This design was run with modified .lib files in place of the original ASAP7 PDK's. Gate delays, capacitances and power were changed (see the excerpt below), so these are not the results of the original ASAP7. The PDK's .lef, .gds and wire RC files are unchanged.

### src/rtl/fft_pkg.sv
// fft_pkg: shared FFT types, defaults and the scale/narrow step (R2SDF_SCALE_EN selects halving)
package fft_pkg;
    localparam int DEFAULT_WIDTH = 16;
    localparam int FIXED_POINT   = 15;
    localparam int MAX_W         = 32;

    typedef enum logic {PH_FILL = 1'b0, PH_BFLY = 1'b1} phase_e;

    // x is a sign-extended WIDTH+1 result; callers keep the low WIDTH bits of the return value
    function automatic logic [MAX_W-1:0] narrow(input logic signed [MAX_W:0] x);
`ifdef R2SDF_SCALE_EN
        logic signed [MAX_W:0] r;
        r = (x + 33'sd1) >>> 1;
        return r[MAX_W-1:0];
`else
        return x[MAX_W-1:0];
`endif
    endfunction
endpackage

### src/rtl/sdf_delay_line.sv
// sdf_delay_line: circular delay buffer, reads the oldest entry and overwrites it when enabled
module sdf_delay_line #(
    parameter int DW    = 32,
    parameter int DEPTH = 8,
    parameter int AW    = 3
) (
    input  logic          clk,
    input  logic          rst_n,
    input  logic          en_i,
    input  logic [DW-1:0] wdata_i,
    output logic [DW-1:0] rdata_o
);
    logic [DW-1:0] mem [DEPTH];
    logic [AW-1:0] ptr_q;

    assign rdata_o = mem[ptr_q];

    // storage is never reset: stale entries only ever reach suppressed outputs
    always_ff @(posedge clk) begin
        if (en_i) mem[ptr_q] <= wdata_i;
    end

    // pointer advances once per accepted sample and wraps naturally at DEPTH
    always_ff @(posedge clk or negedge rst_n) begin
        if (!rst_n) ptr_q <= '0;
        else if (en_i) ptr_q <= ptr_q + 1'b1;
    end
endmodule

### src/rtl/r2sdf_stage.sv
// r2sdf_stage: radix-2 single-delay-feedback butterfly stage; R2SDF_SCALE_EN halves butterfly results
module r2sdf_stage
    import fft_pkg::*;
#(
    parameter int WIDTH      = DEFAULT_WIDTH,
    parameter int DELAY      = 8,
    parameter int LOG2_DELAY = 3
) (
    input  logic                  clk,
    input  logic                  rst_n,
    input  logic                  in_valid,
    input  logic [WIDTH-1:0]      in_re,
    input  logic [WIDTH-1:0]      in_im,
    output logic                  out_valid,
    output logic [WIDTH-1:0]      out_re,
    output logic [WIDTH-1:0]      out_im,
    output logic                  out_sop,
    output logic [LOG2_DELAY-1:0] tw_addr
);
    logic [LOG2_DELAY:0]   cnt_q, cnt_d;
    logic                  primed_q, primed_d, valid_q, valid_d, sop_q, sop_d;
    logic [WIDTH-1:0]      re_q, re_d, im_q, im_d;
    logic [LOG2_DELAY-1:0] tw_q, tw_d, j;
    logic [2*WIDTH-1:0]    head, push;
    logic [WIDTH-1:0]      head_re, head_im;
    logic [WIDTH:0]        sum_re, sum_im, dif_re, dif_im;
    logic [MAX_W-1:0]      n_sre, n_sim, n_dre, n_dim;
    logic                  bfly;
    phase_e                phase;
    logic                  unused_hi;

    function automatic logic signed [MAX_W:0] sx(input logic [WIDTH:0] v);
        return {{(MAX_W-WIDTH){v[WIDTH]}}, v};
    endfunction

    sdf_delay_line #(.DW(2*WIDTH), .DEPTH(DELAY), .AW(LOG2_DELAY)) u_dl (
        .clk     (clk),
        .rst_n   (rst_n),
        .en_i    (in_valid),
        .wdata_i (push),
        .rdata_o (head)
    );

    assign phase   = phase_e'(cnt_q[LOG2_DELAY]);
    assign bfly    = (phase == PH_BFLY);
    assign j       = cnt_q[LOG2_DELAY-1:0];
    assign head_re = head[2*WIDTH-1:WIDTH];
    assign head_im = head[WIDTH-1:0];
    assign sum_re  = {head_re[WIDTH-1], head_re} + {in_re[WIDTH-1], in_re};
    assign sum_im  = {head_im[WIDTH-1], head_im} + {in_im[WIDTH-1], in_im};
    assign dif_re  = {head_re[WIDTH-1], head_re} - {in_re[WIDTH-1], in_re};
    assign dif_im  = {head_im[WIDTH-1], head_im} - {in_im[WIDTH-1], in_im};
    assign n_sre   = narrow(sx(sum_re));
    assign n_sim   = narrow(sx(sum_im));
    assign n_dre   = narrow(sx(dif_re));
    assign n_dim   = narrow(sx(dif_im));
    assign unused_hi = ^{n_sre[MAX_W-1:WIDTH], n_sim[MAX_W-1:WIDTH], n_dre[MAX_W-1:WIDTH], n_dim[MAX_W-1:WIDTH]};

    // fill phase forwards the head and stores the input; butterfly phase emits sums and stores differences
    always_comb begin
        push      = bfly ? {n_dre[WIDTH-1:0], n_dim[WIDTH-1:0]} : {in_re, in_im};
        cnt_d     = in_valid ? cnt_q + 1'b1 : cnt_q;
        primed_d  = primed_q | (in_valid & bfly);
        valid_d   = in_valid & (bfly | primed_q);
        sop_d     = in_valid & bfly & ~|j;
        re_d      = !in_valid ? re_q : bfly ? n_sre[WIDTH-1:0] : head_re;
        im_d      = !in_valid ? im_q : bfly ? n_sim[WIDTH-1:0] : head_im;
        tw_d      = !in_valid ? tw_q : bfly ? '0 : j;
    end

    // control and output registers; reset discards any partial block
    always_ff @(posedge clk or negedge rst_n) begin
        if (!rst_n) begin
            cnt_q    <= '0;
            primed_q <= 1'b0;
            valid_q  <= 1'b0;
            sop_q    <= 1'b0;
            re_q     <= '0;
            im_q     <= '0;
            tw_q     <= '0;
        end else begin
            cnt_q    <= cnt_d;
            primed_q <= primed_d;
            valid_q  <= valid_d;
            sop_q    <= sop_d;
            re_q     <= re_d;
            im_q     <= im_d;
            tw_q     <= tw_d;
        end
    end

    assign out_valid = valid_q;
    assign out_sop   = sop_q;
    assign out_re    = re_q;
    assign out_im    = im_q;
    assign tw_addr   = tw_q;
endmodule

### config.mk
export PLATFORM = asap7
export DESIGN_NAME = r2sdf_stage
export DESIGN_NICKNAME = d
export VERILOG_FILES = /design/src/rtl/fft_pkg.sv /design/src/rtl/sdf_delay_line.sv /design/src/rtl/r2sdf_stage.sv
export SDC_FILE = /design/constraint.sdc
export NUM_CORES = 1
export LEC_CHECK = 0
export BUFFER_PORTS_ARGS = -buffer_cell BUFx4_ASAP7_75t_R
export CAP_MARGIN = 20
export CELL_PAD_IN_SITES_DETAIL_PLACEMENT = 0
export CELL_PAD_IN_SITES_GLOBAL_PLACEMENT = 2
export CORE_AREA = 1.5 1.5 31 25.3
export CORNER = TC
export DETAILED_ROUTE_END_ITERATION = 7
export DIE_AREA = 0 0 32.5 26.8
export HOLD_SLACK_MARGIN = 8.0
export PLACE_DENSITY = 0.9
export SYNTH_ARGS = -nofsm -noshare
export SYNTH_HDL_FRONTEND = slang
export SYNTH_SLANG_ARGS = --single-unit
export TC_NLDM_LIB_FILES = /design/modified/asap7sc7p5t_AO_RVT_TT_nldm_211120.lib /design/modified/asap7sc7p5t_INVBUF_RVT_TT_nldm_220122.lib /design/modified/asap7sc7p5t_OA_RVT_TT_nldm_211120.lib /design/modified/asap7sc7p5t_SIMPLE_RVT_TT_nldm_211120.lib /design/modified/asap7sc7p5t_SEQ_RVT_TT_nldm_220123.lib
### constraint.sdc
# times in ps, capacitances in fF
create_clock -name clk -period 560 [get_ports clk]
set_input_delay 112 -clock clk [delete_from_list [all_inputs] [get_ports clk]]
set_output_delay 112 -clock clk [all_outputs]
set_load 2 [all_outputs]
### asap7_excerpts/config.mk
# Some lines of asap7/config.mk
# The design's config.mk overrides what is set with ?=.
export DONT_USE_CELLS          = *x1p*_ASAP7* *xp*_ASAP7*
export DONT_USE_CELLS          += SDF* ICG*
export IO_PLACER_H             ?= M4
export IO_PLACER_V             ?= M5
export PLACE_DENSITY ?= 0.60
export MIN_ROUTING_LAYER       ?= M2
export MIN_CLK_ROUTING_LAYER   ?= M4
export MAX_ROUTING_LAYER       ?= M7
### asap7_excerpts/tech.lef
# Some lines of asap7/lef/asap7_tech_1x_201209.lef
LAYER M2
  TYPE ROUTING ;
  DIRECTION HORIZONTAL ;
  WIDTH 0.018 ;
  PITCH 0.045 0.036 ;
END M2
LAYER M3
  TYPE ROUTING ;
  DIRECTION VERTICAL ;
  PITCH 0.036 ;
  WIDTH 0.018 ;
END M3
LAYER M4
  TYPE ROUTING ;
  DIRECTION HORIZONTAL ;
  PITCH 0.048 ;
  WIDTH 0.024 ;
END M4
LAYER M5
  TYPE ROUTING ;
  DIRECTION VERTICAL ;
  PITCH 0.048 ;
  WIDTH 0.024 ;
END M5
LAYER M6
  TYPE ROUTING ;
  DIRECTION HORIZONTAL ;
  PITCH 0.064 ;
  WIDTH 0.032 ;
END M6
LAYER M7
  TYPE ROUTING ;
  DIRECTION VERTICAL ;
  PITCH 0.064 ;
  WIDTH 0.032 ;
  TYPE ROUTING ;
  DIRECTION VERTICAL ;
END M7
# Some lines of asap7/lef/asap7sc7p5t_28_R_1x_220121a.lef
SITE asap7sc7p5t
  CLASS CORE ;
  SIZE 0.054 BY 0.270 ;
END asap7sc7p5t
### asap7_excerpts/setRC.tcl
# Some lines of asap7/setRC.tcl
# kohm/um and fF/um, for estimates until the routed wires are extracted.
set_layer_rc -layer M2 -resistance 4.62311E-02 -capacitance 1.84542E-01
set_layer_rc -layer M3 -resistance 3.63251E-02 -capacitance 1.53955E-01
set_layer_rc -layer M4 -resistance 2.03083E-02 -capacitance 1.89434E-01
set_layer_rc -layer M5 -resistance 1.93005E-02 -capacitance 1.71593E-01
set_layer_rc -layer M6 -resistance 1.18619E-02 -capacitance 1.76146E-01
set_layer_rc -layer M7 -resistance 1.25311E-02 -capacitance 1.47030E-01
set_wire_rc -signal -resistance 3.23151E-02 -capacitance 1.73323E-01
set_wire_rc -clock -resistance 5.13971E-02 -capacitance 1.44549E-01
### asap7_excerpts/modified/cells.lib
/* Modified .lib (not the original ASAP7 values) */
/* An excerpt, not the whole library; the values are the modified ones that the flow read. Cells:
   for some kinds of gate, the type with the most total area after synthesis of run 1. Some cells of
   the worst setup path after synthesis of run 1 are included. Delay tables are given for some arcs
   of that path, cut to the rows and columns near its slews and loads. Of an arc's conditions, only
   those that set its delay on the path are kept. The other tables are samples, cut to their first
   index points. Units and nominal conditions, the same in each file, are given once. Other cells,
   attributes and tables are omitted. */
/* /design/modified/asap7sc7p5t_AO_RVT_TT_nldm_211120.lib (modified) */
library (asap7sc7p5t_AO_RVT_TT_nldm_211120) {
  delay_model : table_lookup;
  capacitive_load_unit (1,ff);
  leakage_power_unit : "1pW";
  time_unit : "1ps";
  voltage_unit : "1V";
  nom_voltage : 0.7;
  lu_table_template (delay_template_7x7_x1) {
    variable_1 : input_net_transition;
    variable_2 : total_output_net_capacitance;
  }
  cell (AO21x1_ASAP7_75t_R) {
    area : 0.08748;
    leakage_power () {
      value : 104.346;
    }
    pin (Y) {
      direction : output;
      function : "(A1 * A2) + (B)";
    }
    pin (A1) {
      direction : input;
      capacitance : 0.717272;
      rise_capacitance : 0.717272;
      fall_capacitance : 0.706248;
    }
    pin (A2) {
      direction : input;
      capacitance : 0.735326;
      rise_capacitance : 0.735326;
      fall_capacitance : 0.734797;
    }
    pin (B) {
      direction : input;
      capacitance : 0.736251;
      rise_capacitance : 0.728218;
      fall_capacitance : 0.736251;
    }
  }
  cell (AO22x1_ASAP7_75t_R) {
    area : 0.13122;
    pin (Y) {
      direction : output;
      function : "(A1 * A2) + (B1 * B2)";
      timing () {
        related_pin : "B1";
        timing_sense : positive_unate;
        timing_type : combinational;
        when : "(!A1 * A2 * B2)";
        cell_fall (delay_template_7x7_x1) {
          index_1 ("20, 40, 80");
          index_2 ("0.72, 1.44");
          values ( \
            "30.6299, 34.074", \
            "37.0436, 40.4951", \
            "46.8067, 50.4249" \
          );
        }
      }
    }
    pin (A1) {
      direction : input;
      capacitance : 0.481539;
      rise_capacitance : 0.481539;
      fall_capacitance : 0.480829;
    }
    pin (A2) {
      direction : input;
      capacitance : 0.527063;
      rise_capacitance : 0.521494;
      fall_capacitance : 0.527063;
    }
    pin (B1) {
      direction : input;
      capacitance : 0.512042;
      rise_capacitance : 0.512042;
      fall_capacitance : 0.50515;
    }
    pin (B2) {
      direction : input;
      capacitance : 0.54624;
      rise_capacitance : 0.54624;
      fall_capacitance : 0.545978;
    }
  }
  cell (AO32x1_ASAP7_75t_R) {
    area : 0.11664;
    pin (Y) {
      direction : output;
      function : "(A1 * A2 * A3) + (B1 * B2)";
      timing () {
        related_pin : "B1";
        timing_sense : positive_unate;
        timing_type : combinational;
        when : "(A1 * A2 * !A3 * B2)";
        cell_fall (delay_template_7x7_x1) {
          index_1 ("10, 20");
          index_2 ("1.44, 2.88");
          values ( \
            "34.3978, 40.2452", \
            "37.3365, 43.2885" \
          );
        }
      }
    }
    pin (A1) {
      direction : input;
      capacitance : 0.648095;
      rise_capacitance : 0.643079;
      fall_capacitance : 0.648095;
    }
    pin (A2) {
      direction : input;
      capacitance : 0.537765;
      rise_capacitance : 0.537765;
      fall_capacitance : 0.533005;
    }
    pin (A3) {
      direction : input;
      capacitance : 0.600272;
      rise_capacitance : 0.600272;
      fall_capacitance : 0.594756;
    }
    pin (B1) {
      direction : input;
      capacitance : 0.571536;
      rise_capacitance : 0.571536;
      fall_capacitance : 0.571518;
    }
    pin (B2) {
      direction : input;
      capacitance : 0.517462;
      rise_capacitance : 0.517462;
      fall_capacitance : 0.510161;
    }
  }
}
/* /design/modified/asap7sc7p5t_INVBUF_RVT_TT_nldm_220122.lib (modified) */
library (asap7sc7p5t_INVBUF_RVT_TT_nldm_211120) {
  lu_table_template (delay_template_7x7_x1) {
    variable_1 : input_net_transition;
    variable_2 : total_output_net_capacitance;
  }
  cell (BUFx12f_ASAP7_75t_R) {
    area : 0.26244;
    pin (Y) {
      direction : output;
      function : "A";
      timing () {
        related_pin : "A";
        timing_sense : positive_unate;
        timing_type : combinational;
        cell_fall (delay_template_7x7_x1) {
          index_1 ("10, 20, 40, 80");
          index_2 ("5.76, 11.52, 23.04");
          values ( \
            "16.6717, 18.8492, 22.4897", \
            "19.8927, 22.0622, 25.6775", \
            "25.3817, 27.6229, 31.3381", \
            "32.8975, 35.3217, 39.2039" \
          );
        }
      }
    }
    pin (A) {
      direction : input;
      capacitance : 2.4366;
      rise_capacitance : 2.4366;
      fall_capacitance : 2.43507;
    }
  }
  cell (BUFx2_ASAP7_75t_R) {
    area : 0.0729;
    leakage_power () {
      value : 109.141;
    }
    pin (Y) {
      direction : output;
      function : "A";
    }
    pin (A) {
      direction : input;
      capacitance : 0.55565;
      rise_capacitance : 0.55565;
      fall_capacitance : 0.555599;
    }
  }
  cell (INVx1_ASAP7_75t_R) {
    area : 0.04374;
    leakage_power () {
      value : 61.9021;
    }
    pin (Y) {
      direction : output;
      function : "!A";
      timing () {
        related_pin : "A";
        timing_sense : negative_unate;
        timing_type : combinational;
        cell_rise (delay_template_7x7_x1) {
          index_1 ("5, 10");
          index_2 ("0.72, 1.44");
          values ( \
            "4.90408, 6.98729", \
            "6.17655, 8.24729" \
          );
        }
      }
    }
    pin (A) {
      direction : input;
      capacitance : 0.675722;
      rise_capacitance : 0.675722;
      fall_capacitance : 0.675415;
    }
  }
}
/* /design/modified/asap7sc7p5t_OA_RVT_TT_nldm_211120.lib (modified) */
library (asap7sc7p5t_OA_RVT_TT_nldm_211120) {
  lu_table_template (delay_template_7x7_x1) {
    variable_1 : input_net_transition;
    variable_2 : total_output_net_capacitance;
  }
  power_lut_template (power_template_7x7_x1) {
    variable_1 : input_transition_time;
    variable_2 : total_output_net_capacitance;
  }
  cell (OA211x2_ASAP7_75t_R) {
    area : 0.11664;
    pin (Y) {
      direction : output;
      function : "(A1 * B * C) + (A2 * B * C)";
      timing () {
        related_pin : "A1";
        timing_sense : positive_unate;
        timing_type : combinational;
        cell_fall (delay_template_7x7_x1) {
          index_1 ("20, 40");
          index_2 ("1.44, 2.88, 5.76");
          values ( \
            "29.9594, 33.3192, 38.7404", \
            "34.1818, 37.498, 42.8757" \
          );
        }
      }
    }
    pin (A1) {
      direction : input;
      capacitance : 0.556425;
      rise_capacitance : 0.55076;
      fall_capacitance : 0.556425;
    }
    pin (A2) {
      direction : input;
      capacitance : 0.589275;
      rise_capacitance : 0.588982;
      fall_capacitance : 0.589275;
    }
    pin (B) {
      direction : input;
      capacitance : 0.448946;
      rise_capacitance : 0.448946;
      fall_capacitance : 0.441806;
    }
    pin (C) {
      direction : input;
      capacitance : 0.461078;
      rise_capacitance : 0.461078;
      fall_capacitance : 0.451276;
    }
  }
  cell (OA21x2_ASAP7_75t_R) {
    area : 0.10206;
    leakage_power () {
      value : 133.367;
    }
    pin (Y) {
      direction : output;
      function : "(A1 * B) + (A2 * B)";
      internal_power () {
        related_pin : "B";
        when : "(!A1 * A2)";
        rise_power (power_template_7x7_x1) {
          index_1 ("5, 10, 20");
          index_2 ("1.44, 2.88");
          values ( \
            "0.187079, 0.196119", \
            "0.183091, 0.191859", \
            "0.178583, 0.182643" \
          );
        }
      }
    }
    pin (A1) {
      direction : input;
      capacitance : 0.63234;
      rise_capacitance : 0.623745;
      fall_capacitance : 0.63234;
    }
    pin (A2) {
      direction : input;
      capacitance : 0.666776;
      rise_capacitance : 0.665673;
      fall_capacitance : 0.666776;
    }
    pin (B) {
      direction : input;
      capacitance : 0.652826;
      rise_capacitance : 0.652826;
      fall_capacitance : 0.644227;
    }
  }
}
/* /design/modified/asap7sc7p5t_SIMPLE_RVT_TT_nldm_211120.lib (modified) */
library (asap7sc7p5t_SIMPLE_RVT_TT_nldm_211120) {
  lu_table_template (delay_template_7x7_x1) {
    variable_1 : input_net_transition;
    variable_2 : total_output_net_capacitance;
  }
  power_lut_template (power_template_7x7_x1) {
    variable_1 : input_transition_time;
    variable_2 : total_output_net_capacitance;
  }
  cell (AND2x2_ASAP7_75t_R) {
    area : 0.08748;
    leakage_power () {
      value : 203.709;
    }
    pin (Y) {
      direction : output;
      function : "(A * B)";
      timing () {
        related_pin : "A";
        timing_sense : positive_unate;
        timing_type : combinational;
        cell_rise (delay_template_7x7_x1) {
          index_1 ("5, 10, 20");
          index_2 ("1.44, 2.88, 5.76");
          values ( \
            "10.9881, 13.0143, 16.5346", \
            "11.673, 13.6931, 17.227", \
            "12.9784, 14.9951, 18.5199" \
          );
        }
      }
    }
    pin (A) {
      direction : input;
      capacitance : 0.647657;
      rise_capacitance : 0.647657;
      fall_capacitance : 0.629938;
    }
    pin (B) {
      direction : input;
      capacitance : 0.705271;
      rise_capacitance : 0.704874;
      fall_capacitance : 0.705271;
    }
  }
  cell (MAJx2_ASAP7_75t_R) {
    area : 0.13122;
    leakage_power () {
      value : 243.835;
    }
    pin (Y) {
      direction : output;
      function : "(A * B) + (A * C) + (B * C)";
      timing () {
        related_pin : "A";
        timing_sense : positive_unate;
        timing_type : combinational;
        cell_rise (delay_template_7x7_x1) {
          index_1 ("5, 10");
          index_2 ("1.44, 2.88");
          values ( \
            "12.4297, 14.6353", \
            "13.2758, 15.477" \
          );
        }
      }
    }
    pin (A) {
      direction : input;
      capacitance : 0.675308;
      rise_capacitance : 0.674897;
      fall_capacitance : 0.675308;
    }
    pin (B) {
      direction : input;
      capacitance : 1.27431;
      rise_capacitance : 1.26421;
      fall_capacitance : 1.27431;
    }
    pin (C) {
      direction : input;
      capacitance : 1.08368;
      rise_capacitance : 1.08368;
      fall_capacitance : 1.08274;
    }
  }
  cell (NAND2x1_ASAP7_75t_R) {
    area : 0.08748;
    leakage_power () {
      value : 116.781;
    }
    pin (Y) {
      direction : output;
      function : "(!A) + (!B)";
      timing () {
        related_pin : "A";
        timing_sense : negative_unate;
        timing_type : combinational;
        cell_rise (delay_template_7x7_x1) {
          index_1 ("20, 40");
          index_2 ("0.72, 1.44");
          values ( \
            "12.7581, 15.1911", \
            "17.2785, 20.5094" \
          );
        }
      }
      internal_power () {
        related_pin : "B";
        rise_power (power_template_7x7_x1) {
          index_1 ("5, 10, 20");
          index_2 ("0.72, 1.44, 2.88");
          values ( \
            "0.265636, 0.276203, 0.284761", \
            "0.255186, 0.263465, 0.273041", \
            "0.244848, 0.251147, 0.260689" \
          );
        }
      }
    }
    pin (A) {
      direction : input;
      capacitance : 1.11891;
      rise_capacitance : 1.11891;
      fall_capacitance : 1.07799;
    }
    pin (B) {
      direction : input;
      capacitance : 1.11907;
      rise_capacitance : 1.11739;
      fall_capacitance : 1.11907;
    }
  }
  cell (NOR2x1_ASAP7_75t_R) {
    area : 0.08748;
    leakage_power () {
      value : 103.399;
    }
    pin (Y) {
      direction : output;
      function : "(!A * !B)";
      timing () {
        related_pin : "A";
        timing_sense : negative_unate;
        timing_type : combinational;
        cell_rise (delay_template_7x7_x1) {
          index_1 ("5, 10, 20");
          index_2 ("0.72, 1.44");
          values ( \
            "9.68598, 12.614", \
            "11.2552, 14.2064", \
            "13.7466, 17.0305" \
          );
        }
      }
    }
    pin (A) {
      direction : input;
      capacitance : 1.28174;
      rise_capacitance : 1.23359;
      fall_capacitance : 1.28174;
    }
    pin (B) {
      direction : input;
      capacitance : 1.30199;
      rise_capacitance : 1.30199;
      fall_capacitance : 1.29883;
    }
  }
  cell (OR3x1_ASAP7_75t_R) {
    area : 0.08748;
    leakage_power () {
      value : 118.544;
    }
    pin (Y) {
      direction : output;
      function : "(A) + (B) + (C)";
    }
    pin (A) {
      direction : input;
      capacitance : 0.798537;
      rise_capacitance : 0.798537;
      fall_capacitance : 0.795706;
    }
    pin (B) {
      direction : input;
      capacitance : 0.746634;
      rise_capacitance : 0.731353;
      fall_capacitance : 0.746634;
    }
    pin (C) {
      direction : input;
      capacitance : 0.74702;
      rise_capacitance : 0.730314;
      fall_capacitance : 0.74702;
    }
  }
  cell (OR4x1_ASAP7_75t_R) {
    area : 0.10206;
    pin (Y) {
      direction : output;
      function : "(A) + (B) + (C) + (D)";
      timing () {
        related_pin : "D";
        timing_sense : positive_unate;
        timing_type : combinational;
        cell_fall (delay_template_7x7_x1) {
          index_1 ("5, 10, 20");
          index_2 ("0.72, 1.44, 2.88");
          values ( \
            "29.7059, 33.0033, 38.3484", \
            "30.5245, 33.8117, 39.156", \
            "32.0347, 35.3388, 40.6825" \
          );
        }
      }
    }
    pin (A) {
      direction : input;
      capacitance : 0.804836;
      rise_capacitance : 0.804836;
      fall_capacitance : 0.799872;
    }
    pin (B) {
      direction : input;
      capacitance : 0.745004;
      rise_capacitance : 0.73045;
      fall_capacitance : 0.745004;
    }
    pin (C) {
      direction : input;
      capacitance : 0.739499;
      rise_capacitance : 0.724989;
      fall_capacitance : 0.739499;
    }
    pin (D) {
      direction : input;
      capacitance : 0.765763;
      rise_capacitance : 0.748969;
      fall_capacitance : 0.765763;
    }
  }
  cell (TIEHIx1_ASAP7_75t_R) {
    area : 0.04374;
    leakage_power () {
      value : 1.33279;
    }
    pin (H) {
      direction : output;
      function : "1";
    }
  }
  cell (XNOR2x2_ASAP7_75t_R) {
    area : 0.16038;
    leakage_power () {
      value : 191.595;
    }
    pin (Y) {
      direction : output;
      function : "(A * B) + (!A * !B)";
      timing () {
        related_pin : "A";
        timing_sense : positive_unate;
        timing_type : combinational;
        when : "B";
        cell_rise (delay_template_7x7_x1) {
          index_1 ("5, 10, 20");
          index_2 ("1.44, 2.88");
          values ( \
            "13.8533, 16.1913", \
            "14.5838, 16.9214", \
            "16.006, 18.3359" \
          );
        }
      }
    }
    pin (A) {
      direction : input;
      capacitance : 1.4298;
      rise_capacitance : 1.42354;
      fall_capacitance : 1.4298;
    }
    pin (B) {
      direction : input;
      capacitance : 1.38231;
      rise_capacitance : 1.38231;
      fall_capacitance : 1.22858;
    }
  }
}
/* /design/modified/asap7sc7p5t_SEQ_RVT_TT_nldm_220123.lib (modified) */
library (asap7sc7p5t_SEQ_RVT_TT_nldm_220123) {
  lu_table_template (delay_template_7x7) {
    variable_1 : input_net_transition;
    variable_2 : total_output_net_capacitance;
  }
  power_lut_template (passive_power_template_7x1) {
    variable_1 : input_transition_time;
  }
  cell (DFFASRHQNx1_ASAP7_75t_R) {
    area : 0.37908;
    pin (QN) {
      direction : output;
      function : "IQN";
      timing () {
        related_pin : "CLK";
        timing_sense : non_unate;
        timing_type : rising_edge;
        cell_fall (delay_template_7x7) {
          index_1 ("5, 10");
          index_2 ("1.44, 2.88, 5.76");
          values ( \
            "45.3437, 52.4286, 62.9033", \
            "46.6892, 53.7774, 64.2521" \
          );
        }
      }
    }
    pin (CLK) {
      direction : input;
      capacitance : 0.499931;
      rise_capacitance : 0.499931;
      fall_capacitance : 0.497984;
    }
    pin (D) {
      direction : input;
      capacitance : 0.606613;
      rise_capacitance : 0.606613;
      fall_capacitance : 0.603455;
    }
    pin (RESETN) {
      direction : input;
      capacitance : 0.798973;
      rise_capacitance : 0.798973;
      fall_capacitance : 0.79631;
    }
    pin (SETN) {
      direction : input;
      capacitance : 1.16581;
      rise_capacitance : 1.16342;
      fall_capacitance : 1.16581;
    }
    ff (IQN,IQNN) {
      clear : "!SETN";
      clocked_on : "CLK";
      next_state : "!D";
      preset : "!RESETN";
    }
  }
  cell (DFFHQNx1_ASAP7_75t_R) {
    area : 0.2916;
    leakage_power () {
      value : 167.708;
    }
    pin (QN) {
      direction : output;
      function : "IQN";
    }
    pin (CLK) {
      direction : input;
      capacitance : 0.512715;
      rise_capacitance : 0.512424;
      fall_capacitance : 0.512715;
      internal_power () {
        when : "(!D * !QN)";
        fall_power (passive_power_template_7x1) {
          index_1 ("5, 10, 20");
          values ( \
            "0.499238, 0.496252, 0.49112" \
          );
        }
      }
    }
    pin (D) {
      direction : input;
      capacitance : 0.603528;
      rise_capacitance : 0.603528;
      fall_capacitance : 0.600162;
    }
    ff (IQN,IQNN) {
      clocked_on : "CLK";
      next_state : "!D";
    }
  }
}
(results with the modified .lib)
# The excerpt's cells in the synthesized netlist of run 1
# synth_cells_by_type
lib_cell	n	total_area_um2
DFFHQNx1	256	74.650
NAND2x1	336	29.393
OA21x2	202	20.616
DFFASRHQNx1	45	17.059
XNOR2x2	83	13.312
AND2x2	152	13.297
OA211x2	111	12.947
AO21x1	122	10.673
BUFx2	126	9.185
INVx1	178	7.786
OR3x1	63	5.511
MAJx2	38	4.986
NOR2x1	47	4.112
OR4x1	27	2.756
BUFx12f	7	1.837
AO32x1	6	0.700
AO22x1	3	0.394
TIEHIx1	1	0.044
other types (29)	367	45.898
all cells	2170	275.154

# Slew, load and delay along the worst setup path after synthesis of run 1
# Ideal clock, no wire load.
# synth_launch
path_kind	register to register
launch_clk_at_ps	0.0
# synth_path_arcs
lib_cell	pins	edge_in_out	input_slew_ps	output_load_fF	cell_delay_ps
DFFASRHQNx1	CLK to QN	rise to fall	0.0	2.44	48.9
BUFx12f	A to Y	fall to fall	27.3	11.14	23.9
BUFx12f	A to Y	fall to fall	11.4	14.18	20.1
BUFx3	A to Y	fall to fall	12.8	6.76	24.4
BUFx2	A to Y	fall to fall	18.1	8.69	33.4
OA211x2	A1 to Y	fall to fall	30.6	0.77	30.6
OR4x1	D to Y	fall to fall	11.3	0.56	30.0
BUFx2	A to Y	fall to fall	10.4	7.54	29.1
AO22x1	B1 to Y	fall to fall	27.1	0.57	32.2
AO32x1	B1 to Y	fall to fall	11.0	2.59	39.4
OA211x2	B to Y	fall to fall	24.9	0.74	34.0
AO21x1	B to Y	fall to fall	11.2	0.77	23.5
OR4x1	D to Y	fall to fall	11.1	0.56	29.9
BUFx2	A to Y	fall to fall	10.6	9.86	32.7
NAND2x1	A to Y	fall to rise	34.1	0.65	15.7
OA21x2	B to Y	rise to rise	15.4	0.60	18.7
# synth_path_end
arrival_ps	466.6
t_required_ps	547.1
path_slack_ps	80.6

(results with the modified .lib)
==> key figures, run 1 <==
Layout
  – # nets final: ~2200
  – Share of cells above drive strength 1: 0.372
  – Area added between synthesis and finish: 5.58%
  – Antenna Cells: 0
  – Finished Cell Area: slightly below 300 um2
  – Layout fillers: about 3300
  – Non-filler instance count after layout: 2432

Floorplan
  – Die Span Y: about 27 um
  – Num ports: roughly 70
  – Core Rows: just under 90
  – Starting Density: 0.397
  – Die area: ~870 um2
  – CORE AREA: slightly below 700 um2
  – Die extent in x: ~33 um

Global route
  – M4 Usage GRT: 0.0197
  – Number of global-route vias before repair: between 15000 and 20000
  – M2 usage: 0.237
  – First-pass GRT wire length: 9.96 mm
  – All-Layer GR Usage: 0.0885
  – Most used routing layer: M2
  – Pin count of the biggest net entering global routing: just under 80
  – GR Overflow Total: 0
  – M3 usage: 0.163

Job
  – Max-Cap Viols: 0

Timing
  – Total Neg Setup Slack: 0 ps
  – Fin Hold WS: 44.3 ps
  – RSZ-0062 raised after global routing: false
  – Final hold violation count: 0
  – Clock Skew: slightly above 9 ps
  – Final count of negative-setup-slack endpoints: 0
  – Min Clock Period, post-route: approximately 540 ps
  – Fin crit share: 0.958
  – Slew margin rel.: 0.401
  – Max-slew violations: 0
  – Worst Max-Slew Pin Slew: about 190 ps
  – Highest clock rate: around 1900 MHz

Critical path
  – Crit Path Max Fanout: 76
  – CP startpoint kind: register
  – Worst Setup SP: u_dl.ptr_q[0]
  – Register-to-Register Path Depth: 13
  – Critical path capture point type: register
  – Crit Path Category: register to register
  – CP required: between 600 and 700 ps
  – Data arrival, critical path: 612 ps
  – FF-to-FF Start: u_dl.ptr_q[0]
  – Reg2reg setup slack: between 20 and 25 ps
  – R2R Path End: u_dl.mem[2][29]

Place
  – PortBufs: between 70 and 80
  – Post-DP Area: around 280 um2
  – GP Congestion: a little under 0.6
  – Dpl cells: between 2000 and 2500
  – Detailed placement HPWL: between 4 and 5 mm

Synth
  – Register area share after synthesis: 0.333
  – Seq cells post-synth: around 300
  – Yosys warning total: 1
  – Count of cell types in the netlist: between 40 and 50
  – Netlist Area Pre-Place: about 280 um2
  – Top FF cell, synth: DFFHQNx1
  – Mean Syn Cell Area: around 0.13 um2
  – Most frequent cell after synthesis: NAND2x1
  – Post-synth top area cell: DFFHQNx1
  – Post-synth top area share: 0.271
  – Asr flop ratio synth: 0.150
  – Syn Inst Count: around 2200
  – Area contributors post-synth: DFFHQNx1, NAND2x1, OA21x2, DFFASRHQNx1, XNOR2x2
  – Top post-synthesis cells by count: NAND2x1, DFFHQNx1, OA21x2

Worst hold path
  – Hold Path Origin: u_dl.mem[1][11]
  – Hold EP: u_dl.mem[1][11]
  – Worst hold path class: register to register
  – WHS Path Cells: 1

Clocking
  – CTS Hold Bufs: 0
  – Root Buffer: BUFx8
  – CTS resizes: 0
  – CTS tree: done
  – Postcts setup bufs: 0
  – CTS H-tree depth: 1
  – Clock latency at the later pin of the worst-skew pair: between 80 and 90 ps
  – Max Buffers Root-to-Sink: 3
  – Num CTS Buffers: 19
  – Sink Count: approximately 300
  – CTS clk-pin slew, worst paths: approximately 17 ps

Outcome
  – Status: complete, no violations

Detailed routing
  – WL/cell: about 2.7 um
  – WL final: roughly 6.7 mm
  – 1st-pass router iterations: 4
  – DR vias/cell: between 8 and 9
  – Initial drt markers: roughly 420
  – Final antenna-violating net count: 0
  – # DRC: 0
  – Vias: approximately 20000
[final cells by class]
type	instances	area, um2	share of cell area
tie cells	45	1.97	0.00678
multi-input cells	1542	163	0.561
well taps	218	6.36	0.0219
flip-flops and latches	301	91.7	0.316
clock inverters	7	1.12	0.00386
inverters	179	7.87	0.0271
clock buffers	27	6.62	0.0228
repair buffers	113	11.9	0.0408
[kinds of logic after synthesis]
family | Yosys count | synth area share
XOR/XNOR | 91 | 0.0530
adder cells (fa/ha/maj) | 42 | 0.0211
AND/OR/NAND/NOR | 775 | 0.253
other | 1 | 0.000159
flip-flops | 301 | 0.333
AO/OA/AOI/OAI | 634 | 0.265
buffers and inverters | 326 | 0.0741
[worst max-delay path, stage by stage (launching register included)]
cell and delay (ps):
DFFASRHQNx1 60, BUFx10 44, BUFx3 57, NOR2x1 22, AO21x1 26, AO32x1 43
NOR2x1 20, XNOR2x2 34, OR4x1 32, AO211x2 25, NAND2x1 20, AOI211x1 26
OAI21x1 57, AOI22x1 29
[registers in the layout (all words and copies together) (netlist names)]
name and count:
out_re 16, u_dl.ptr_q 3, cnt_q 4, out_sop 1, out_im 16, out_valid 1
tw_addr 3, primed_q 1, u_dl.mem 256
[per-layer routing]
| layer | up-vias | routed length, um |
|---|---|---|
| M3 | 1199 | 2930 |
| M6 | 2 | 0 |
| M7 | - | 1 |
| M5 | 4 | 112 |
| M4 | 94 | 720 |
| M2 | 11234 | 2890 |
| M1 | 7407 | - |
[worst max-delay path by stage]
stage	end	depth (start not counted)	slack [ps]
after floorplan	u_dl.mem[7][15]	15	81
after global placement	u_dl.mem[5][15]	13	47
after detailed placement	u_dl.mem[7][13]	13	40
after CTS	u_dl.mem[3][29]	13	39
after global routing	u_dl.mem[5][15]	13	17
final	u_dl.mem[2][29]	13	24
[layout by cell type, fill, tap and decap left out, drive strengths merged, types with 4 or more instances in the layout]
cell / n
NAND2: 337
DFFHQN: 256
OA21: 202
INV: 184
AND2: 152
BUF: 140
AO21: 122
OA211: 111
XNOR2: 83
AND3: 69
OR3: 63
AOI21: 52
NOR2: 47
AOI22: 45
DFFASRHQN: 45
TIEHI: 45
OR2: 40
MAJ: 38
OAI21: 29
OR4: 27
AND4: 23
AO33: 11
NAND3: 11
AO221: 10
AOI211: 9
AO211: 8
AO31: 8
XOR2: 8
OA22: 7
AO32: 6
AOI221: 5
FA: 4
[per-stage QoR]
step           worst slack [ps]  utilization
4_1_cts                    38.6        0.419
3_3_place_gp               47.1        0.408
3_5_place_dp               39.7        0.408
2_1_floorplan              80.6            -
5_1_grt                    17.2        0.419
6_report                   23.6        0.419
Power of run 1 is not shown: default switching activity piles up to over one toggle a cycle in this logic, so the estimate is an artifact.
==> run 2, diff against run 1 <==
--- a/config.mk
+++ b/config.mk
@@ -14,7 +14,7 @@
 export DETAILED_ROUTE_END_ITERATION = 7
 export DIE_AREA = 0 0 32.5 26.8
 export HOLD_SLACK_MARGIN = 8.0
-export PLACE_DENSITY = 0.9
+export PLACE_DENSITY_LB_ADDON = 0.1
 export SYNTH_ARGS = -nofsm -noshare
 export SYNTH_HDL_FRONTEND = slang
 export SYNTH_SLANG_ARGS = --single-unit
(results with the modified .lib)
==> run 2 against run 1 <==
Net effect:
- sequential share of layout area about the same
- maximum frequency is essentially flat
- setup slack got worse by 0.42 ps
- cell count increased by 0.16%
- worst hold slack hardly changed
- global-route usage is 0.93 points higher
- clock-buffer cell count shrank 5
- wire length grew 11%
- first-iteration DRC count increased by 15%
- design area increased by 0.13%
- critical path type unchanged
- largest cell class unchanged
==> key figures, run 2 (synthesized netlist as in run 1, its figures left out) <==
Detailed routing
  – WL/cell: 3.03 um
  – DR vias/cell: ~8.2
  – M2 wire length: about 3.6 mm
  – # DRC: 0
  – M4 Routed Length: around 540 um
  – Initial drt markers: about 490
  – WL final: approximately 7.4 mm
  – Vias: 20002
  – Final antenna-violating net count: 0
  – M3 wire len: around 3.1 mm
  – 1st-pass router iterations: 4

Worst hold path
  – Worst hold path class: register to register

Floorplan
  – Num ports: just over 70
  – CORE AREA: 693 um2
  – Die area: roughly 870 um2
  – Die Span Y: around 27 um
  – Die extent in x: approximately 33 um
  – Core Rows: 87
  – Starting Density: 0.397

Layout
  – Storage cell area: approximately 92 um2
  – Number of flip-flops in the largest register: 256
  – # nets final: 2244
  – Commonest non-fill, non-tap cell in the layout: NAND2x1
  – Multi-input gate area: 163 um2
  – Area added between synthesis and finish: 5.71%
  – Biggest register: u_dl.mem
  – Antenna Cells: 0
  – Share of cells above drive strength 1: 0.373
  – Finished Cell Area: 291 um2
  – Layout fillers: between 3000 and 4000
  – Most frequent cells in the layout: NAND2x1, DFFHQNx1, OA21x2

Critical path
  – Crit Path Max Fanout: 44
  – CP top delay family: compound AO/OA/AOI/OAI gates
  – Crit Path Category: register to register
  – Crit-path slowest cell: DFFASRHQNx1
  – Max incr delay on CP: roughly 60 ps
  – CP startpoint kind: register
  – Crit path top cell by count: NAND2x1
  – CP required: 631 ps
  – Data arrival, critical path: 608 ps
  – Critical path capture point type: register
  – CP Cell Sequence: BUFx6f -> BUFx6f -> NAND2x1 -> OA211x2 -> OR3x1 -> AO21x1 -> NAND2x1 -> AO221x1 -> AO211x2 -> NAND2x1 -> OA211x2 -> OAI21x1 -> AOI22x1
  – CP bufs+invs: 2

Clocking
  – Postcts setup bufs: 0
  – Sink Count: 301
  – CTS Hold Bufs: 0
  – CTS H-tree depth: 1
  – Root Buffer: BUFx8
  – CTS resizes: 0
  – Max Buffers Root-to-Sink: 3
  – CTS clk-pin slew, worst paths: approximately 17 ps
  – CTS tree: done
  – Clock latency at the later pin of the worst-skew pair: 87 ps
  – Num CTS Buffers: 19

Timing
  – Min Clock Period, post-route: 537 ps
  – Worst Max-Slew Pin Slew: approximately 200 ps
  – Max-slew violations: 0
  – Fin crit share: 0.959
  – RSZ-0062 raised after global routing: false
  – Final hold violation count: 0
  – Total Neg Setup Slack: 0 ps
  – Highest clock rate: roughly 1900 MHz
  – Slew margin rel.: 0.379
  – Clock Skew: about 11 ps
  – Final count of negative-setup-slack endpoints: 0

Global route
  – All-Layer GR Usage: 0.0978
  – First-pass GRT wire length: between 10 and 15 mm
  – Number of global-route vias before repair: 16993
  – GR Overflow Total: 0
  – Pin count of the biggest net entering global routing: between 50 and 60

Job
  – Max-Cap Viols: 0

Outcome
  – Status: complete, no violations

Place
  – Post-DP Area: 283 um2
  – Detailed placement HPWL: approximately 5.1 mm
  – PortBufs: around 70
  – GP Congestion: roughly 0.57
[run 2: cell count changes in the layout (fill, tap and decap cells not counted), sizes merged]
| cell | change |
|---|---|
| BUF | -1 |
| INV | +5 |
[run 2: metal layers]
| metal | vias up | GRT usage | part of all wire |
|---|---|---|---|
| M7 | - | 0 | 0 |
| M6 | 0 | 0 | 0 |
| M5 | 0 | 0.0110 | 0.016 |
| M4 | 96 | 0.0178 | 0.073 |
| M3 | 966 | 0.172 | 0.42 |
| M2 | 11525 | 0.277 | 0.49 |
| M1 | 7415 | - | - |
[run 2: final timing paths]
check	from	end	slack, ps	cells after the start
worst min register to register	u_dl.mem[5][29]	u_dl.mem[5][29]	44	1
worst min-delay path	u_dl.mem[5][29]	u_dl.mem[5][29]	44	1
worst max-delay path	u_dl.ptr_q[0]	u_dl.mem[4][29]	23	13
max in group asynchronous	rst_n	out_re[1]	459	1
worst max register to register	u_dl.ptr_q[0]	u_dl.mem[4][29]	23	13
min in group asynchronous	rst_n	out_im[7]	45	1
[run 2: final cells by class]
cell class              count  area share
tie cells                  45     0.00677
well taps                 218      0.0219
multi-input cells        1542       0.560
inverters                 179      0.0271
clock buffers              22      0.0205
flip-flops and latches    301       0.315
clock inverters            12     0.00516
repair buffers            117      0.0430
[run 2: stage by stage]
stage	hold slack, ps	utilization	instances	setup WS (ps)
detailed placement	44.3	0.409	2402	44.2
floorplan	43.0	-	2214	80.6
finish	44.3	0.420	2436	23.1
global route	41.4	0.420	2436	3.72
CTS	44.3	0.420	2436	30.8
global placement	43.9	0.409	2402	46.6
Power of run 2 is left out for the same reason.
==> run 3, diff against run 2 <==
--- a/config.mk
+++ b/config.mk
@@ -9,10 +9,10 @@
 export CAP_MARGIN = 20
 export CELL_PAD_IN_SITES_DETAIL_PLACEMENT = 0
 export CELL_PAD_IN_SITES_GLOBAL_PLACEMENT = 2
-export CORE_AREA = 1.5 1.5 31 25.3
+export CORE_AREA = 1.5 1.5 30.3 24.7
 export CORNER = TC
 export DETAILED_ROUTE_END_ITERATION = 7
-export DIE_AREA = 0 0 32.5 26.8
+export DIE_AREA = 0 0 31.8 26.2
 export HOLD_SLACK_MARGIN = 8.0
 export PLACE_DENSITY_LB_ADDON = 0.1
 export SYNTH_ARGS = -nofsm -noshare
(results with the modified .lib)
==> run 3 against run 2 <==
Net effect:
- global-route usage up 0.28 points
- highest routed layer unchanged
- maximum frequency down 0.65%
- sequential share of layout area up 0.14 points
- critical endpoint is now out_re[12]
==> key figures, run 3 (synthesized netlist as in run 1, its figures left out) <==
Timing
  – Worst Max-Slew Pin Slew: between 200 and 250 ps
  – Fin crit share: 0.965
  – Final count of negative-setup-slack endpoints: 0
  – Total Neg Setup Slack: 0 ps
  – Min Clock Period, post-route: 540 ps
  – Final hold violation count: 0
  – RSZ-0062 raised after global routing: false
  – Max-slew violations: 0
  – Clock Skew: roughly 8.3 ps
  – Highest clock rate: about 1900 MHz
  – Slew margin rel.: 0.257

Clocking
  – Root Buffer: BUFx8
  – Num CTS Buffers: 19
  – Clock latency at the later pin of the worst-skew pair: 84 ps
  – CTS H-tree depth: 1
  – Max Buffers Root-to-Sink: 3
  – CTS tree: done
  – CTS Hold Bufs: 0
  – CTS clk-pin slew, worst paths: between 15 and 20 ps
  – Sink Count: 301

Critical path
  – CP required: 625 ps
  – Crit Path Max Fanout: 60
  – CP bufs+invs: 1
  – Crit-path slowest cell: DFFASRHQNx1
  – Critical path capture point type: register
  – Crit Path Category: register to register
  – Crit path top cell by count: AO21x1
  – Max incr delay on CP: about 70 ps
  – CP startpoint kind: register
  – CP top delay family: compound AO/OA/AOI/OAI gates
  – Data arrival, critical path: slightly above 600 ps
  – CP Cell Sequence: BUFx10 -> NAND2x1 -> OA211x2 -> OR3x1 -> AND2x2 -> NAND2x1 -> FAx1 -> AO21x1 -> AO31x2 -> AO31x2 -> AO21x1 -> AO21x1 -> AO21x1 -> XNOR2x2 -> OA21x2

Layout
  – Most frequent cells in the layout: NAND2x1, DFFHQNx1, OA21x2
  – Area added between synthesis and finish: 5.24%
  – Commonest non-fill, non-tap cell in the layout: NAND2x1
  – Number of flip-flops in the largest register: between 200 and 300
  – Share of cells above drive strength 1: 0.371
  – Antenna Cells: 0
  – # nets final: approximately 2200
  – Biggest register: u_dl.mem
  – Post-layout util: 0.438

Detailed routing
  – Final antenna-violating net count: 0
  – M3 wire len: around 3.1 mm
  – M2 wire length: 3.42 mm
  – WL final: about 7 mm
  – Vias: ~20000
  – 1st-pass router iterations: 4
  – Top routing layer in use: M5
  – # DRC: 0
  – DR vias/cell: 8.21
  – WL/cell: about 2.9 um
  – M4 Routed Length: approximately 520 um
  – Initial drt markers: 370

Floorplan
  – Die area: roughly 830 um2
  – Starting Density: 0.417
  – Die Span Y: approximately 26 um
  – CORE AREA: about 660 um2
  – Core Rows: 85
  – Die extent in x: ~32 um
  – Num ports: between 70 and 80

Outcome
  – Status: complete, no violations

Place
  – GP Congestion: just under 0.6
  – PortBufs: between 70 and 80
  – Detailed placement HPWL: 4.88 mm

Global route
  – Number of global-route vias before repair: between 15000 and 20000
  – GR Overflow Total: 0
  – Pin count of the biggest net entering global routing: between 60 and 70
  – All-Layer GR Usage: 0.101
  – First-pass GRT wire length: 10.4 mm

Worst hold path
  – Worst hold path class: register to register

Job
  – Max-Cap Viols: 0
==> run 3: path summary, 6_finish.rpt <==
| kind | start | end | slack [ps] | cells past startpoint |
|---|---|---|---|---|
| setup / recovery | u_dl.ptr_q[0] | out_re[12] | 20 | 15 |
| hold / removal | u_dl.mem[1][23] | u_dl.mem[1][23] | 44 | 1 |
| setup reg to reg | u_dl.ptr_q[0] | out_re[12] | 20 | 15 |
| hold reg to reg | u_dl.mem[1][23] | u_dl.mem[1][23] | 44 | 1 |
| max in group asynchronous | rst_n | out_im[6] | 464 | 1 |
| min in group asynchronous | rst_n | tw_addr[1] | 53 | 1 |
==> run 3: layout make-up <==
type	instances	area, um2
well taps	213	6.21
flip-flops and latches	301	91.7
multi-input cells	1542	163
fillers	3325	371
repair buffers	110	11.8
tie cells	45	1.97
inverters	179	7.87
clock inverters	9	0.977
clock buffers	24	6.07
==> run 3: through the flow <==
stage          hold WS [ps]  cell area [um2]  std cells  worst slack (ps)
5_1_grt                45.3              290       2423              1.10
4_1_cts                44.4              289       2422              31.5
3_3_place_gp           43.8              282       2389              33.4
2_1_floorplan          43.0              277       2214              80.6
3_5_place_dp           44.4              282       2389              30.9
6_report               44.3              290       2423              19.6
==> run 3: per-layer routing <==
metal / vias up / track usage
M6: 0 / 0
M7: - / 0
M3: 961 / 0.183
M5: 0 / 0.00774
M2: 11448 / 0.282
M1: 7400 / -
M4: 78 / 0.0180
==> run 3: what timing repair did <==
item / CTS / global route
endpoints found under the hold margin: 0 / 0
setup buffers: 0 / 1
resized for setup: 0 / 0
endpoints found under the setup margin: 0 / 7
Power of run 3 is left out for the same reason.
